### src/rtl/event_arbiter.sv
// Event arbiter: NUM_REQ pads share one seven-segment display and play a four-step animation.
// Define EVENT_ARBITER_ROUND_ROBIN_EN for rotating priority; otherwise pad 0 has fixed top priority.
module event_arbiter #(
    parameter int unsigned STEP_CYCLES = 4,
    parameter int unsigned NUM_REQ     = 4
) (
    input  logic               clk,
    input  logic               rst,
    input  logic [NUM_REQ-1:0] button_inp,
    output logic [6:0]         seven_seg,
    output logic [NUM_REQ-1:0] grant,
    output logic               busy,
    output logic               done_pulse
);

    localparam logic [7:0] LastCnt = 8'(STEP_CYCLES - 1);

    typedef enum logic [1:0] {
        StIdle,
        StPlay,
        StHold
    } state_e;

    state_e             state_q;
    logic [1:0]         step_q;
    logic [7:0]         cnt_q;
    logic               req_any;
    logic               granted_held;
    logic [1:0]         win_idx;
    logic [NUM_REQ-1:0] win_onehot;

    // Segment image for each animation step; each step lights more segments.
    function automatic logic [6:0] step_seg(input logic [1:0] s);
        logic [6:0] seg;
        case (s)
            2'd0:    seg = 7'h60;
            2'd1:    seg = 7'h78;
            2'd2:    seg = 7'h7E;
            default: seg = 7'h7F;
        endcase
        return seg;
    endfunction

    assign req_any      = |button_inp;
    assign granted_held = |(button_inp & grant);
    assign win_onehot   = NUM_REQ'(1) << win_idx;

`ifdef EVENT_ARBITER_ROUND_ROBIN_EN
    logic [1:0] ptr_q;
    logic [1:0] cand;
    logic       found;

    // Search starts at the pointer and wraps around the pads.
    always_comb begin
        win_idx = ptr_q;
        cand    = ptr_q;
        found   = 1'b0;
        for (int k = 0; k < NUM_REQ; k++) begin
            cand = ptr_q + k[1:0];
            if (!found && button_inp[cand]) begin
                win_idx = cand;
                found   = 1'b1;
            end
        end
    end

    always_ff @(posedge clk) begin
        if (rst) begin
            ptr_q <= 2'd0;
        end else if (state_q == StIdle && req_any) begin
            ptr_q <= win_idx + 2'd1;
        end
    end
`else
    // Descending scan so the lowest requesting index wins.
    always_comb begin
        win_idx = 2'd0;
        for (int k = NUM_REQ - 1; k >= 0; k--) begin
            if (button_inp[k]) begin
                win_idx = k[1:0];
            end
        end
    end
`endif

    always_ff @(posedge clk) begin
        if (rst) begin
            state_q    <= StIdle;
            step_q     <= 2'd0;
            cnt_q      <= 8'd0;
            seven_seg  <= 7'h00;
            grant      <= '0;
            busy       <= 1'b0;
            done_pulse <= 1'b0;
        end else begin
            done_pulse <= 1'b0;
            case (state_q)
                StIdle: begin
                    if (req_any) begin
                        state_q   <= StPlay;
                        grant     <= win_onehot;
                        step_q    <= 2'd0;
                        cnt_q     <= 8'd0;
                        seven_seg <= step_seg(2'd0);
                        busy      <= 1'b1;
                    end
                end
                StPlay: begin
                    // Releasing the granted pad wins over any step advance on the same edge.
                    if (!granted_held) begin
                        state_q   <= StIdle;
                        grant     <= '0;
                        step_q    <= 2'd0;
                        cnt_q     <= 8'd0;
                        seven_seg <= 7'h00;
                        busy      <= 1'b0;
                    end else if (cnt_q == LastCnt) begin
                        cnt_q <= 8'd0;
                        if (step_q == 2'd3) begin
                            state_q    <= StHold;
                            step_q     <= 2'd0;
                            seven_seg  <= 7'h00;
                            done_pulse <= 1'b1;
                        end else begin
                            step_q    <= step_q + 2'd1;
                            seven_seg <= step_seg(step_q + 2'd1);
                        end
                    end else begin
                        cnt_q <= cnt_q + 8'd1;
                    end
                end
                StHold: begin
                    if (!granted_held) begin
                        state_q   <= StIdle;
                        grant     <= '0;
                        seven_seg <= 7'h00;
                        busy      <= 1'b0;
                    end
                end
                default: begin
                    state_q   <= StIdle;
                    grant     <= '0;
                    seven_seg <= 7'h00;
                    busy      <= 1'b0;
                end
            endcase
        end
    end

endmodule

### config.mk
export PLATFORM = asap7
export DESIGN_NAME = event_arbiter
export DESIGN_NICKNAME = d
export VERILOG_FILES = /design/src/rtl/event_arbiter.sv
export SDC_FILE = /design/constraint.sdc
export NUM_CORES = 1
export LEC_CHECK = 0
export BUFFER_PORTS_ARGS = -buffer_cell BUFx2_ASAP7_75t_R
export CORE_MARGIN = 1
export CORE_UTILIZATION = 60
export CORNER = BC
export DETAILED_ROUTE_END_ITERATION = 10
export PLACE_DENSITY = 0.86
export RECOVER_POWER = 100
export REMOVE_ABC_BUFFERS = 1
export SYNTH_ARGS = -nofsm -noshare
export SYNTH_HDL_FRONTEND = slang
export SYNTH_SLANG_ARGS = --single-unit
### constraint.sdc
# times in ps, capacitances in fF
create_clock -name clk -period 290 [get_ports clk]
set_input_delay 87 -clock clk [delete_from_list [all_inputs] [get_ports clk]]
set_output_delay 87 -clock clk [all_outputs]
set_load 10 [all_outputs]
### asap7_excerpts/config.mk
# From asap7/config.mk (excerpt)
# A value set with ?= is a default, which the design's own settings replace.
export DONT_USE_CELLS          = *x1p*_ASAP7* *xp*_ASAP7*
export DONT_USE_CELLS          += SDF* ICG*
export IO_PLACER_H             ?= M4
export IO_PLACER_V             ?= M5
export PLACE_DENSITY ?= 0.60
export MIN_ROUTING_LAYER       ?= M2
export MIN_CLK_ROUTING_LAYER   ?= M4
export MAX_ROUTING_LAYER       ?= M7
### asap7_excerpts/tech.lef
# From asap7/lef/asap7_tech_1x_201209.lef (excerpt)
LAYER M2
  TYPE ROUTING ;
  DIRECTION HORIZONTAL ;
  WIDTH 0.018 ;
  PITCH 0.045 0.036 ;
END M2
LAYER M3
  TYPE ROUTING ;
  DIRECTION VERTICAL ;
  PITCH 0.036 ;
  WIDTH 0.018 ;
END M3
LAYER M4
  TYPE ROUTING ;
  DIRECTION HORIZONTAL ;
  PITCH 0.048 ;
  WIDTH 0.024 ;
END M4
LAYER M5
  TYPE ROUTING ;
  DIRECTION VERTICAL ;
  PITCH 0.048 ;
  WIDTH 0.024 ;
END M5
LAYER M6
  TYPE ROUTING ;
  DIRECTION HORIZONTAL ;
  PITCH 0.064 ;
  WIDTH 0.032 ;
END M6
LAYER M7
  TYPE ROUTING ;
  DIRECTION VERTICAL ;
  PITCH 0.064 ;
  WIDTH 0.032 ;
  TYPE ROUTING ;
  DIRECTION VERTICAL ;
END M7
# From asap7/lef/asap7sc7p5t_28_R_1x_220121a.lef (excerpt)
SITE asap7sc7p5t
  CLASS CORE ;
  SIZE 0.054 BY 0.270 ;
END asap7sc7p5t
### asap7_excerpts/setRC.tcl
# From asap7/setRC.tcl (excerpt)
# Resistance in kohm and capacitance in fF, per um of wire. Final timing uses extracted values instead.
set_layer_rc -layer M2 -resistance 4.62311E-02 -capacitance 1.84542E-01
set_layer_rc -layer M3 -resistance 3.63251E-02 -capacitance 1.53955E-01
set_layer_rc -layer M4 -resistance 2.03083E-02 -capacitance 1.89434E-01
set_layer_rc -layer M5 -resistance 1.93005E-02 -capacitance 1.71593E-01
set_layer_rc -layer M6 -resistance 1.18619E-02 -capacitance 1.76146E-01
set_layer_rc -layer M7 -resistance 1.25311E-02 -capacitance 1.47030E-01
set_wire_rc -signal -resistance 3.23151E-02 -capacitance 1.73323E-01
set_wire_rc -clock -resistance 5.13971E-02 -capacitance 1.44549E-01
### asap7_excerpts/cells.lib
/* Excerpt of the cell library that the flow read, with its values unchanged. Cells: for some kinds
   of gate, the type with the most total area after synthesis of run 1. Some cells of the worst
   setup path after layout of run 1 are included. Delay tables are given for some arcs of that path,
   cut to the rows and columns near its slews and loads. Of an arc's conditions, only those that set
   its delay on the path are kept. The other tables are samples, cut to their first index points.
   Units and nominal conditions, the same in each file, are given once. Other cells, attributes and
   tables are omitted. */
/* asap7/lib/NLDM/asap7sc7p5t_AO_RVT_FF_nldm_211120.lib.gz */
library (asap7sc7p5t_AO_RVT_FF_nldm_211120) {
  delay_model : table_lookup;
  capacitive_load_unit (1,ff);
  leakage_power_unit : "1pW";
  time_unit : "1ps";
  voltage_unit : "1V";
  input_threshold_pct_fall : 50;
  input_threshold_pct_rise : 50;
  nom_temperature : 0;
  nom_voltage : 0.77;
  output_threshold_pct_fall : 50;
  output_threshold_pct_rise : 50;
  slew_lower_threshold_pct_fall : 10;
  slew_lower_threshold_pct_rise : 10;
  slew_upper_threshold_pct_fall : 90;
  slew_upper_threshold_pct_rise : 90;
  operating_conditions (PVT_0P77V_0C) {
    process : 1;
    temperature : 0;
    voltage : 0.77;
  }
  lu_table_template (delay_template_7x7_x1) {
    variable_1 : input_net_transition;
    variable_2 : total_output_net_capacitance;
  }
  cell (AOI22x1_ASAP7_75t_R) {
    area : 0.1458;
    pin (Y) {
      direction : output;
      function : "(!A1 * !B1) + (!A1 * !B2) + (!A2 * !B1) + (!A2 * !B2)";
      timing () {
        related_pin : "B1";
        timing_sense : negative_unate;
        timing_type : combinational;
        when : "(!A1 * !A2 * B2)";
        cell_fall (delay_template_7x7_x1) {
          index_1 ("10, 20");
          index_2 ("1.44, 2.88, 5.76");
          values ( \
            "9.72597, 12.6537, 18.4677", \
            "11.4038, 14.5417, 20.4831" \
          );
        }
      }
    }
    pin (A1) {
      direction : input;
      capacitance : 1.19891;
    }
    pin (A2) {
      direction : input;
      capacitance : 1.33496;
    }
    pin (B1) {
      direction : input;
      capacitance : 1.10319;
    }
    pin (B2) {
      direction : input;
      capacitance : 1.24856;
    }
  }
}
/* asap7/lib/NLDM/asap7sc7p5t_INVBUF_RVT_FF_nldm_220122.lib.gz */
library (asap7sc7p5t_INVBUF_RVT_FF_nldm_211120) {
  lu_table_template (delay_template_7x7_x1) {
    variable_1 : input_net_transition;
    variable_2 : total_output_net_capacitance;
  }
  cell (BUFx2_ASAP7_75t_R) {
    area : 0.0729;
    pin (Y) {
      direction : output;
      function : "A";
      timing () {
        related_pin : "A";
        timing_sense : positive_unate;
        timing_type : combinational;
        cell_fall (delay_template_7x7_x1) {
          index_1 ("5, 10, 20");
          index_2 ("1.44, 2.88, 5.76");
          values ( \
            "13.3951, 15.6055, 19.421", \
            "15.033, 17.2451, 21.0313", \
            "18.1586, 20.3794, 24.1683" \
          );
        }
      }
    }
    pin (A) {
      direction : input;
      capacitance : 0.577042;
    }
  }
}
/* asap7/lib/NLDM/asap7sc7p5t_OA_RVT_FF_nldm_211120.lib.gz */
library (asap7sc7p5t_OA_RVT_FF_nldm_211120) {
  lu_table_template (delay_template_7x7_x1) {
    variable_1 : input_net_transition;
    variable_2 : total_output_net_capacitance;
  }
  cell (OA21x2_ASAP7_75t_R) {
    area : 0.10206;
    leakage_power () {
      value : 118.393;
    }
    pin (Y) {
      direction : output;
      function : "(A1 * B) + (A2 * B)";
    }
    pin (A1) {
      direction : input;
      capacitance : 0.618357;
    }
    pin (A2) {
      direction : input;
      capacitance : 0.64849;
    }
    pin (B) {
      direction : input;
      capacitance : 0.636321;
    }
  }
  cell (OA31x2_ASAP7_75t_R) {
    area : 0.2187;
    pin (Y) {
      direction : output;
      function : "(A1 * B1) + (A2 * B1) + (A3 * B1)";
      timing () {
        related_pin : "B1";
        timing_sense : positive_unate;
        timing_type : combinational;
        when : "(A1 * !A2 * !A3)";
        cell_rise (delay_template_7x7_x1) {
          index_1 ("5, 10, 20");
          index_2 ("1.44, 2.88, 5.76");
          values ( \
            "21.1732, 23.9734, 28.6372", \
            "22.1889, 24.9724, 29.6398", \
            "24.14, 26.9231, 31.5697" \
          );
        }
      }
    }
    pin (A1) {
      direction : input;
      capacitance : 0.976859;
    }
    pin (A2) {
      direction : input;
      capacitance : 0.981166;
    }
    pin (A3) {
      direction : input;
      capacitance : 1.15869;
    }
    pin (B1) {
      direction : input;
      capacitance : 0.556164;
    }
  }
}
/* asap7/lib/NLDM/asap7sc7p5t_SIMPLE_RVT_FF_nldm_211120.lib.gz */
library (asap7sc7p5t_SIMPLE_RVT_FF_nldm_250407) {
  lu_table_template (delay_template_7x7) {
    variable_1 : input_net_transition;
    variable_2 : total_output_net_capacitance;
  }
  cell (AND3x1_ASAP7_75t_R) {
    area : 0.08748;
    cell_leakage_power : 64.4823;
    leakage_power () {
      value : 64.4823;
    }
    pin (Y) {
      direction : output;
      function : "(A * B * C)";
    }
    pin (A) {
      direction : input;
      capacitance : 0.653322;
    }
    pin (B) {
      direction : input;
      capacitance : 0.612447;
    }
    pin (C) {
      direction : input;
      capacitance : 0.645417;
    }
  }
  cell (NAND2x1_ASAP7_75t_R) {
    area : 0.08748;
    pin (Y) {
      direction : output;
      function : "(!A) + (!B)";
      timing () {
        related_pin : "B";
        timing_sense : negative_unate;
        timing_type : combinational;
        cell_rise (delay_template_7x7) {
          index_1 ("20, 40");
          index_2 ("0.72, 1.44");
          values ( \
            "10.0462, 12.84", \
            "13.3297, 16.99" \
          );
        }
      }
    }
    pin (A) {
      direction : input;
      capacitance : 1.07898;
    }
    pin (B) {
      direction : input;
      capacitance : 1.08055;
    }
  }
  cell (NOR2x1_ASAP7_75t_R) {
    area : 0.08748;
    cell_leakage_power : 45.8729;
    leakage_power () {
      value : 45.8729;
    }
    pin (Y) {
      direction : output;
      function : "(!A * !B)";
    }
    pin (A) {
      direction : input;
      capacitance : 1.08944;
    }
    pin (B) {
      direction : input;
      capacitance : 1.10419;
    }
  }
  cell (OR4x1_ASAP7_75t_R) {
    area : 0.10206;
    pin (Y) {
      direction : output;
      function : "(A) + (B) + (C) + (D)";
      timing () {
        related_pin : "C";
        timing_sense : positive_unate;
        timing_type : combinational;
        cell_fall (delay_template_7x7) {
          index_1 ("10, 20");
          index_2 ("1.44, 2.88, 5.76");
          values ( \
            "28.7735, 33.4832, 41.4054", \
            "30.5369, 35.2469, 43.1719" \
          );
        }
      }
    }
    pin (A) {
      direction : input;
      capacitance : 0.65693;
    }
    pin (B) {
      direction : input;
      capacitance : 0.613645;
    }
    pin (C) {
      direction : input;
      capacitance : 0.612334;
    }
    pin (D) {
      direction : input;
      capacitance : 0.630443;
    }
  }
}
/* asap7/lib/NLDM/asap7sc7p5t_SEQ_RVT_FF_nldm_220123.lib */
library (asap7sc7p5t_SEQ_RVT_FF_nldm_220123) {
  power_lut_template (passive_power_template_7x1) {
    variable_1 : input_transition_time;
  }
  cell (DFFHQNx1_ASAP7_75t_R) {
    area : 0.2916;
    leakage_power () {
      value : 150.698;
    }
    pin (QN) {
      direction : output;
      function : "IQN";
    }
    pin (CLK) {
      direction : input;
      capacitance : 0.52201;
      internal_power () {
        when : "(!D * !QN)";
        fall_power (passive_power_template_7x1) {
          index_1 ("5, 10, 20");
          values ( \
            "0.729938, 0.724046, 0.718802" \
          );
        }
      }
    }
    pin (D) {
      direction : input;
      capacitance : 0.62135;
    }
    ff (IQN,IQNN) {
      clocked_on : "CLK";
      next_state : "!D";
    }
  }
}
Cells and area after synthesis of run 1, for the excerpt's cell types
- instances and area (cell ; count ; area (sq um)):
    DFFHQNx1 ; 22 ; 6.415
    AND3x1 ; 10 ; 0.875
    OA21x2 ; 8 ; 0.816
    NOR2x1 ; 9 ; 0.787
    BUFx2 ; 5 ; 0.364
    NAND2x1 ; 4 ; 0.350
    OA31x2 ; 1 ; 0.219
    OR4x1 ; 2 ; 0.204
    AOI22x1 ; 1 ; 0.146
    types not in the excerpt (21) ; 72 ; 6.576
    total ; 134 ; 16.752

Slew, load and delay along the final worst setup path of run 1
Extracted parasitics: loads include the wires, and delays are computed at the effective capacitance, not at the whole load.
- kind: input to register
- input arrival: 87.0 ps
- arcs (cell ; pins ; transitions ; wire delay to the input (ps) ; input transition (ps) ; load capacitance (fF) ; arc delay (ps)):
    BUFx2 ; A -> Y ; fall -> fall ; 0.1 ; 0.2 ; 3.34 ; 14.6
    OR4x1 ; C -> Y ; fall -> fall ; 0.1 ; 11.8 ; 3.75 ; 36.0
    NAND2x1 ; B -> Y ; fall -> rise ; 0.3 ; 26.0 ; 0.74 ; 11.1
    OA31x2 ; B1 -> Y ; rise -> rise ; 0.1 ; 17.4 ; 2.45 ; 25.5
    AOI22x1 ; B1 -> Y ; rise -> fall ; 0.2 ; 13.3 ; 5.25 ; 18.0
    OA211x2 ; C -> Y ; fall -> fall ; 0.4 ; 37.0 ; 1.19 ; 37.4
    AOI211x1 ; B -> Y ; fall -> rise ; 0.2 ; 10.6 ; 0.70 ; 10.5
- arrival time: 241.5 ps
- data required time: 312.8 ps
- slack: 71.3 ps

==> flow_summary.json, run 1 <==
{
  "crit_path_start_kind": "input pin",
  "first_global_vias": 1141,
  "slew_headroom": 0.8502,
  "status": "completed",
  "synthesis.instances": 134,
  "seq_power_share": 0.556,
  "worst_setup_hold_path_clk_slew_ps": 29,
  "drt_pass1_iterations": 2,
  "die_height_um": 7.284,
  "htreeDepth": 1,
  "final-instance-count-excl-fill": 188,
  "cts_tree": "done",
  "critical_path.reg2reg.startpoint": "state_q[0]",
  "syn2layout_area_growth_pct": 13.06,
  "fp.coreArea_um2": 26.87,
  "cts-resized-gates": 0,
  "syn_avg_cell_area_um2": 0.1250,
  "setup.worst_path.end": "seven_seg[5]",
  "comb_power_frac": 0.205,
  "rsz_0062_raised_after_global_routing": "false",
  "seq_total_area_yosys": 0.3829,
  "async_flop_share": 0,
  "timing.max_cap.violations": 0,
  "antenna_violating_nets_post_route": 0,
  "cts_setup_buffers": 0,
  "antenna_cells_inserted": 0,
  "finalHoldViolCount": 0,
  "drc": 0,
  "placed_cells": 184,
  "layout.cells.most_common_list": "DFFHQNx1, BUFx2, INVx1, AND3x1, NOR2x1",
  "clockRootBuffer": "BUFx2",
  "powerDensity_nw_per_um2": 11620,
  "critical_path.max_fanout": 6,
  "overall_die_width_um": 7.284,
  "total_switching_power_w": 0.00006996,
  "dr_total_vias": 1190,
  "globalRoute.totalOverflow": 0,
  "switching_share": 0.3180,
  "setup.worst_path.class": "in2reg",
  "place.port_buffers": 18,
  "worstHoldStart": "seven_seg[5]",
  "reg2reg_setup_slack_ps": 83,
  "worst_setup_path_startpoint": "button_inp[2]",
  "gr_usage_total": 0.06611,
  "numCtsBuffers": 3,
  "worstHoldPathCells": 1,
  "p_leak_nw": 11.35,
  "actual_transition_at_the_worst_max_transition_pin_ps": 47.95,
  "maximum_number_of_pins_on_one_net_before_global_route_repair": 14,
  "fin_nets": 157,
  "grt_most_used_layer": "M2",
  "longest_clk_path_bufs": 2,
  "grt_util_m2": 0.1404,
  "setup_violations": 0,
  "post_detailed_routing_wire_length_um": 272,
  "ys_types": 30,
  "clock_latency_reported_for_the_late_side_of_the_worst_skew_pair_ps": 35,
  "grt_util_m4": 0.02112,
  "synth-seq-cells": 22,
  "place.gp.congestion": 0.4742,
  "critPathArrivalTime_ps": 242,
  "yosysWarnings": 1,
  "hp-class": "reg2reg",
  "detailedRoute.firstIterationViolations": 20,
  "finalClockSkew_ps": 2.850,
  "p_int_w": 0.0001501,
  "post_route_cells_drive_above_1_share": 0.3267,
  "clock-sinks": 22,
  "ff2ff_path_depth": 6,
  "pin_count": 19,
  "wire_length_of_the_first_global_routing_pass_um": 456,
  "post_drt_via_cell_ratio": 6.330,
  "floorplan.initialDensity": 0.6234,
  "post-route-period-util": 0.7542,
  "number_of_placement_rows": 19,
  "synth_area_um2": 16.75,
  "setup_total_negative_slack_ps": 0,
  "layout_min_cycle_time_ps": 218.7,
  "cp_data_required_time_ps": 313,
  "r2r_endpoint": "seven_seg[5]",
  "cts_hold_repair.buffers": 0,
  "clock_network_fraction_of_total_power": 0.239,
  "ir_worst_vdd_mv": 5.439,
  "route.detailed.wl_per_inst_um": 1.447,
  "design.die.area_um2": 53.06,
  "max_freq_ghz": 4.572,
  "global_route.usage.m3": 0.1400,
  "ys.flop_type": "DFFHQNx1",
  "timing.final.max_slew_violations": 0,
  "cp-end-kind": "flop",
  "post-dp-hpwl_um": 210.9
}
## synthesized netlist by cell type, types with 3 or more instances
library cell,count,share of area
OR3x1,8,0.042
INVx1,17,0.044
NAND2x1,4,0.021
AND4x1,4,0.024
AND2x2,4,0.021
AO32x1,4,0.028
DFFHQNx1,22,0.38
AO21x1,6,0.031
INVx2,4,0.014
OAI21x1,5,0.035
OR2x2,3,0.016
OA21x2,8,0.049
AND3x1,10,0.052
BUFx2,5,0.022
NOR2x1,9,0.047
## layout make-up
type / instances / area [µm²]
Clock inverter: 1 / 0.07290
Fill cell: 142 / 7.932
Tap cell: 38 / 1.108
Inverter: 21 / 0.9769
Multi-Input combinational cell: 84 / 8.763
Sequential cell: 22 / 6.415
Clock buffer: 3 / 0.2187
Timing Repair Buffer: 19 / 1.385
## power by group through the flow
stage	logic (W)	clock network [W]	registers [W]
detailed placement	0.0000454	0	0.000127
global placement	0.0000449	0	0.000127
CTS	0.0000456	0.0000529	0.000122
finish	0.0000450	0.0000527	0.000122
global route	0.0000467	0.0000564	0.000123
floorplan	0.0000353	0	0.000126
## sequential cells by signal, summed over array words and instances, names as in the netlist
register	cells
state_q	2
grant	4
cnt_q	8
busy	1
seven_seg	4
step_q	2
done_pulse	1
## logic make-up (layout without fill, tap and decap cells)
| family | Yosys count | after routing | synth area share |
|---|---|---|---|
| flops | 22 | 22 | 0.3829 |
| xor+xnor | 2 | 2 | 0.01915 |
| buf+inv | 28 | 44 | 0.09225 |
| compound gates | 33 | 33 | 0.2298 |
| simple gates | 49 | 49 | 0.2759 |
## layer usage
metal,vias to the layer above,wire length [µm],part of all wire
M1,491,-,-
M2,624,104,0.38
M3,58,134,0.49
M4,17,19,0.070
M5,0,14,0.051
M6,0,0,0
M7,-,0,0
## critical path, stage by stage
cell	delay, ps
BUFx2	15
OR4x1	36
NAND2x1	11
OA31x2	26
AOI22x1	18
OA211x2	37
AOI211x1	11
## metrics by stage
stage                 util  total power, W  instance area, µm²  hold WS (ps)  setup WS [ps]
floorplan                -       0.0001617               16.18         38.79          57.60
detailed placement  0.6956       0.0001723               18.69         40.86          36.95
finish              0.7048       0.0002200               18.94         41.67          71.28
global placement    0.6956       0.0001716               18.69         40.61          39.92
CTS                 0.7065       0.0002208               18.98         42.05          72.53
global route        0.7048       0.0002256               18.94         43.93          69.89
## worst min-delay path by stage
stage                              end  slack (ps)
after floorplan           seven_seg[5]          39
after detailed placement  seven_seg[5]          41
after CTS                 seven_seg[5]          42
after global routing      seven_seg[5]          44
after global placement    seven_seg[5]          41
final                     seven_seg[5]          42
No activity file was read; power rests on OpenSTA's default activity.
==> run 2: changes to the inputs <==
--- a/config.mk
+++ b/config.mk
@@ -7,10 +7,10 @@
 export LEC_CHECK = 0
 export BUFFER_PORTS_ARGS = -buffer_cell BUFx2_ASAP7_75t_R
 export CORE_MARGIN = 1
-export CORE_UTILIZATION = 60
+export CORE_UTILIZATION = 51
 export CORNER = BC
 export DETAILED_ROUTE_END_ITERATION = 10
-export PLACE_DENSITY = 0.86
+export PLACE_DENSITY = 0.79
 export RECOVER_POWER = 100
 export REMOVE_ABC_BUFFERS = 1
 export SYNTH_ARGS = -nofsm -noshare
==> constraint.sdc (replaced) <==
# times in ps, capacitances in fF
create_clock -name clk -period 193 [get_ports clk]
set_input_delay 57.9 -clock clk [delete_from_list [all_inputs] [get_ports clk]]
set_output_delay 57.9 -clock clk [all_outputs]
set_load 10 [all_outputs]
==> run 2 against run 1 <==
  * Sequential cell count did not move
  * Via count increased by 8.7%
  * First-iteration DRC count up 60%
  * Utilization fell by 2.7 points
  * Sequential power increased by 49%
  * Clock power rose by 35%
  * Die area rose by 13%
  * Count of clock-buffer cells in the layout stayed put
  * Cell area up 9.6%
  * Largest cell class unchanged
  * Register-to-register slack worse by 75 ps
==> flow_summary.json, run 2 (synthesis gave the netlist of run 1 again) <==
{
  "status": "completed",
  "syn2layout_area_growth_pct": 23.94,
  "comb_power_frac": 0.242,
  "critical_path.max_fanout": 4,
  "setup_total_negative_slack_ps": 0,
  "detailedRoute.firstIterationViolations": 32,
  "flip_flop_count_of_the_largest_register_after_layout": 8,
  "fp.coreArea_um2": 30.62,
  "critPathArrivalTime_ps": 215,
  "placed_area_um2": 20.67,
  "finalClockSkew_ps": 2.319,
  "m3_length_um": 149,
  "place.port_buffers": 18,
  "design.die.area_um2": 59.77,
  "fin_nets": 179,
  "place.gp.congestion": 0.4810,
  "p_total_w": 0.0003338,
  "globalRoute.totalOverflow": 0,
  "total_switching_power_w": 0.0001026,
  "cts_tree": "done",
  "numCtsBuffers": 3,
  "post_detailed_routing_wire_length_um": 303,
  "cp-end-kind": "flop",
  "mostFrequentLayoutCell": "BUFx2",
  "pin_count": 19,
  "htreeDepth": 1,
  "rsz_0062_raised_after_global_routing": "false",
  "max_flop_register": "cnt_q",
  "powerDensity_nw_per_um2": 16080,
  "layout.cells.most_common_list": "BUFx2, DFFHQNx1, INVx1, BUFx3, AND3x1",
  "cpMaxStageDelayCell": "DFFHQNx1",
  "cts-resized-gates": 0,
  "drc": 0,
  "worst_setup_hold_path_clk_slew_ps": 25,
  "hp-class": "reg2reg",
  "longest_clk_path_bufs": 2,
  "layout.cell_area.non_filler_um2": 20.76,
  "finalHoldViolCount": 0,
  "crit_path_start_kind": "flop",
  "worstPathBufferInverterCount": 1,
  "crit_path_max_incr_delay_ps": 49,
  "setup.worst_path.class": "reg2reg",
  "p_leak_nw": 13.46,
  "cts_setup_buffers": 0,
  "wire_length_of_the_first_global_routing_pass_um": 523,
  "overall_die_width_um": 7.731,
  "maximum_number_of_pins_on_one_net_before_global_route_repair": 12,
  "seq_power_share": 0.545,
  "die_height_um": 7.731,
  "p_int_w": 0.0002311,
  "max_freq_ghz": 5.401,
  "post_drt_via_cell_ratio": 6.128,
  "setup_violations": 0,
  "largestRegisters": "cnt_q: 8 flops, grant: 4 flops, seven_seg: 4 flops",
  "first_global_vias": 1220,
  "switching_share": 0.3075,
  "timing.final.max_slew_violations": 0,
  "antenna_violating_nets_post_route": 0,
  "drt_pass1_iterations": 2,
  "post_route_cells_drive_above_1_share": 0.4035,
  "final-instance-count-excl-fill": 211,
  "clockRootBuffer": "BUFx2",
  "dr_total_vias": 1293,
  "actual_transition_at_the_worst_max_transition_pin_ps": 47.25,
  "wire_length_on_m2_um": 112,
  "post-route-util": 0.6781,
  "crit_chain": "OR3x1 > OR2x2 > OR4x1 > BUFx3 > OAI21x1 > AND3x1",
  "clock_latency_reported_for_the_late_side_of_the_worst_skew_pair_ps": 35,
  "dr_wl_m4_um": 27,
  "post-route-period-util": 0.9592,
  "clock_network_fraction_of_total_power": 0.213,
  "placed_cells": 208,
  "number_of_placement_rows": 20,
  "antenna_cells_inserted": 0,
  "critical_path.top_delay_family": "simple AND/OR/NAND/NOR gates",
  "floorplan.initialDensity": 0.5471,
  "layout_min_cycle_time_ps": 185.1,
  "slew_headroom": 0.8523,
  "cp_data_required_time_ps": 222,
  "route.detailed.wl_per_inst_um": 1.436,
  "post-dp-hpwl_um": 244.6,
  "cts_hold_repair.buffers": 0,
  "ir_worst_vdd_mv": 9.094,
  "timing.max_cap.violations": 0,
  "clock-sinks": 22,
  "gr_usage_total": 0.06698
}
[run 2: cell types whose count changed in the layout (fill, tap and decap cells not counted)]
cell | before | now
INVx3 | 1 | 0
BUFx2 | 22 | 27
INVx2 | 4 | 3
BUFx3 | 0 | 17
INVx1 | 17 | 18
[run 2: routing by layer]
metal	vias up	track usage	share of wire
M2	673	0.1425	0.37
M1	534	-	-
M7	-	0	0
M5	0	0.02647	0.046
M4	15	0.01822	0.089
M3	71	0.1384	0.49
M6	0	0	0
[run 2: power by group through the flow]
| stage | combinational (W) | clock, W | sequential [W] |
|---|---|---|---|
| detailed placement | 0.0000822 | 0 | 0.000189 |
| floorplan | 0.0000531 | 0 | 0.000190 |
| finish | 0.0000807 | 0.0000713 | 0.000182 |
| global placement | 0.0000812 | 0 | 0.000189 |
| CTS | 0.0000824 | 0.0000720 | 0.000182 |
| global route | 0.0000832 | 0.0000759 | 0.000182 |
[run 2: through the flow]
step	hold WS, ps	worst slack, ps
finish	41.65	7.866
floorplan	38.79	-10.30
CTS	42.08	8.828
global placement	40.44	-18.31
detailed placement	41.27	-20.99
global route	43.80	2.589
[run 2: layout make-up]
cell class | count | area [µm²]
Fill cell | 150 | 9.856
Multi-Input combinational cell | 84 | 8.763
Sequential cell | 22 | 6.415
Timing Repair Buffer | 41 | 3.237
Tap cell | 40 | 1.166
Inverter | 21 | 0.9623
Clock buffer | 3 | 0.2187
[run 2: worst paths after layout]
| check | from | end | slack, ps | depth (start not counted) |
|---|---|---|---|---|
| setup reg to reg | cnt_q[2] | cnt_q[7] | 8 | 6 |
| hold / removal | seven_seg[5] | seven_seg[5] | 42 | 1 |
| hold reg to reg | seven_seg[5] | seven_seg[5] | 42 | 1 |
| setup / recovery | cnt_q[2] | cnt_q[7] | 8 | 6 |
[run 2: worst reg2reg max path, stage delays in order, from the launching register on]
cell	delay, ps
DFFHQNx1	49
OR3x1	29
OR2x2	22
OR4x1	36
BUFx3	18
OAI21x1	8
AND3x1	18
==> run 3: changes to the inputs <==
--- a/config.mk
+++ b/config.mk
@@ -5,12 +5,12 @@
 export SDC_FILE = /design/constraint.sdc
 export NUM_CORES = 1
 export LEC_CHECK = 0
-export BUFFER_PORTS_ARGS = -buffer_cell BUFx2_ASAP7_75t_R
 export CORE_MARGIN = 1
-export CORE_UTILIZATION = 51
+export CORE_UTILIZATION = 55
 export CORNER = BC
 export DETAILED_ROUTE_END_ITERATION = 10
-export PLACE_DENSITY = 0.79
+export DONT_BUFFER_PORTS = 1
+export PLACE_DENSITY = 0.78
 export RECOVER_POWER = 100
 export REMOVE_ABC_BUFFERS = 1
 export SYNTH_ARGS = -nofsm -noshare
==> run 3 against run 2 <==
  * Register-to-register slack got worse by 5 ps
  * Power up 2.5%
  * Highest routed layer unchanged
  * Final cell count is 5.7% lower
  * Critical endpoint is now cnt_q[6]
  * Critical path type unchanged
  * Setup slack lost 4.8 ps
  * Clock power grew 24%
  * Fmax fell by 2.5%
  * Routed wire length fell by 5.3%
  * Clock skew is 0.96 ps higher
==> flow_summary.json, run 3 (synthesis gave the netlist of run 1 again) <==
{
  "status": "completed",
  "worst_setup_path_startpoint": "cnt_q[2]",
  "slew_headroom": 0.7832,
  "fin_nets": 166,
  "syn2layout_area_growth_pct": 20.19,
  "post_drt_via_cell_ratio": 6.266,
  "postLayoutSetupSlackWorst_ps": 3.079,
  "cts_tree": "done",
  "finalHoldViolCount": 0,
  "post_detailed_routing_wire_length_um": 287,
  "finalClockSkew_ps": 3.278,
  "p_leak_nw": 13.61,
  "floorplan.initialDensity": 0.5688,
  "first_global_vias": 1202,
  "ff2ff_path_depth": 6,
  "maximum_number_of_pins_on_one_net_before_global_route_repair": 13,
  "r2r_endpoint": "cnt_q[6]",
  "p_int_w": 0.0002399,
  "timing.max_cap.violations": 0,
  "number_of_placement_rows": 20,
  "rsz_0062_raised_after_global_routing": "true",
  "cpMaxStageDelayCell": "DFFHQNx1",
  "post-route-util": 0.6837,
  "pin_count": 19,
  "final-instance-count-excl-fill": 199,
  "design.die.area_um2": 56.52,
  "switching_share": 0.2984,
  "clock-sinks": 22,
  "fillers": 146,
  "layout.cell_area.non_filler_um2": 20.14,
  "max_freq_ghz": 5.265,
  "global_route.usage.m3": 0.1372,
  "die_height_um": 7.518,
  "p_total_w": 0.0003420,
  "cp_data_required_time_ps": 224,
  "seq_power_share": 0.533,
  "wire_length_of_the_first_global_routing_pass_um": 499,
  "place.gp.congestion": 0.4674,
  "critical_path.max_fanout": 4,
  "longest_clk_path_bufs": 2,
  "max_flop_register": "cnt_q",
  "layout.cells.most_common_list": "DFFHQNx1, BUFx3, INVx1, AND3x1",
  "fp.coreArea_um2": 29.45,
  "grt_util_m4": 0.02229,
  "detailedRoute.firstIterationViolations": 8,
  "hp-class": "in2reg",
  "powerDensity_nw_per_um2": 16980,
  "clockRootBuffer": "BUFx2",
  "route.detailed.wl_per_inst_um": 1.442,
  "overall_die_width_um": 7.518,
  "place_ws_ps": -3.076,
  "clock_network_fraction_of_total_power": 0.258,
  "crit_chain": "BUFx3 > OR3x1 > OR2x2 > OR4x1 > XOR2x2 > AND2x2",
  "setup_violations": 0,
  "antenna_cells_inserted": 0,
  "numCtsBuffers": 3,
  "timing.final.max_slew_violations": 0,
  "critPathArrivalTime_ps": 221,
  "crit_path_start_kind": "flop",
  "largestRegisters": "cnt_q: 8 flops, grant: 4 flops, seven_seg: 4 flops",
  "flip_flop_count_of_the_largest_register_after_layout": 8,
  "grt_most_used_layer": "M3",
  "grt_util_m2": 0.1353,
  "setup.worst_path.class": "reg2reg",
  "gr_usage_total": 0.06511,
  "drc": 0,
  "critical_path.reg2reg.startpoint": "cnt_q[2]",
  "total_switching_power_w": 0.0001020,
  "layout_min_cycle_time_ps": 189.9,
  "setup.worst_path.end": "cnt_q[6]",
  "post_route_cells_drive_above_1_share": 0.3899,
  "htreeDepth": 1,
  "ir_worst_vdd_mv": 9.630,
  "crit_path_max_incr_delay_ps": 46,
  "post-route-period-util": 0.9840,
  "placed_area_um2": 19.68,
  "post-dp-hpwl_um": 228.8,
  "cp-end-kind": "flop",
  "comb_power_frac": 0.209,
  "dr_total_vias": 1247,
  "drt_pass1_iterations": 2,
  "clock_latency_reported_for_the_late_side_of_the_worst_skew_pair_ps": 36,
  "actual_transition_at_the_worst_max_transition_pin_ps": 69.37,
  "place.port_buffers": 0,
  "worst_setup_hold_path_clk_slew_ps": 29,
  "antenna_violating_nets_post_route": 0,
  "globalRoute.totalOverflow": 0,
  "placed_cells": 193,
  "reg2reg_setup_slack_ps": 3
}
-- run 3: cell types whose count changed in the layout (fill, tap and decap cells not counted), sizes merged --
cell	previous run	this run
BUF	44	32
-- run 3: layout make-up --
cell class,count,area (µm²),area share
Inverter,21,0.9914,0.04924
Multi-Input combinational cell,84,8.792,0.4366
Sequential cell,22,6.430,0.3193
Tap cell,40,1.166,0.05793
Timing Repair Buffer,28,2.420,0.1202
Clock buffer,4,0.3353,0.01665
-- run 3: worst min path at each step --
stage | start | end | slack (ps) | cells after the start
detailed placement | seven_seg[5] | seven_seg[5] | 41 | 1
global route | rst | cnt_q[3] | 11 | 1
finish | rst | cnt_q[3] | 12 | 1
CTS | rst | cnt_q[1] | 13 | 1
global placement | seven_seg[5] | seven_seg[5] | 40 | 1
floorplan | seven_seg[5] | seven_seg[5] | 39 | 1
-- run 3: what timing repair did --
| action | CTS | global route |
|---|---|---|
| hold buffers | 0 | 0 |
| setup endpoints to repair | 1 | 2 |
| resized for setup | 0 | 2 |
| hold endpoints to repair | 0 | 0 |
| pin swaps | 1 | 5 |
| setup buffers | 0 | 2 |
| gates cloned | 0 | 0 |
-- run 3: critical path: cells and delay by family, from the launching register on --
family / cells / cell delay, ps
buffers and inverters: 1 / 17
flip-flops: 1 / 46
AND/OR/NAND/NOR: 4 / 94
XOR/XNOR: 1 / 27
-- run 3: through the flow --
stage,TNS [ps],hold slack [ps]
after floorplan,-25.50,38.79
after global placement,-2.798,40.21
after detailed placement,-8.933,41.38
after CTS,0,13.00
after global routing,-0.7532,10.86
final,0,12.01
-- run 3: power groups by stage --
| stage | logic (W) | registers (W) | clock network [W] |
|---|---|---|---|
| 2_1_floorplan | 0.0000531 | 0.000190 | 0 |
| 3_3_place_gp | 0.0000707 | 0.000189 | 0 |
| 3_5_place_dp | 0.0000714 | 0.000189 | 0 |
| 4_1_cts | 0.0000715 | 0.000182 | 0.0000885 |
| 5_1_grt | 0.0000738 | 0.000183 | 0.0000932 |
| 6_report | 0.0000714 | 0.000182 | 0.0000882 |
-- run 3: layer usage --
metal / vias to the layer above / routed length (µm) / part of all wire
M7: - / 0 / 0
M6: 0 / 0 / 0
M5: 0 / 11 / 0.038
M4: 15 / 21 / 0.073
M3: 60 / 146 / 0.51
M2: 663 / 107 / 0.37
M1: 509 / - / -
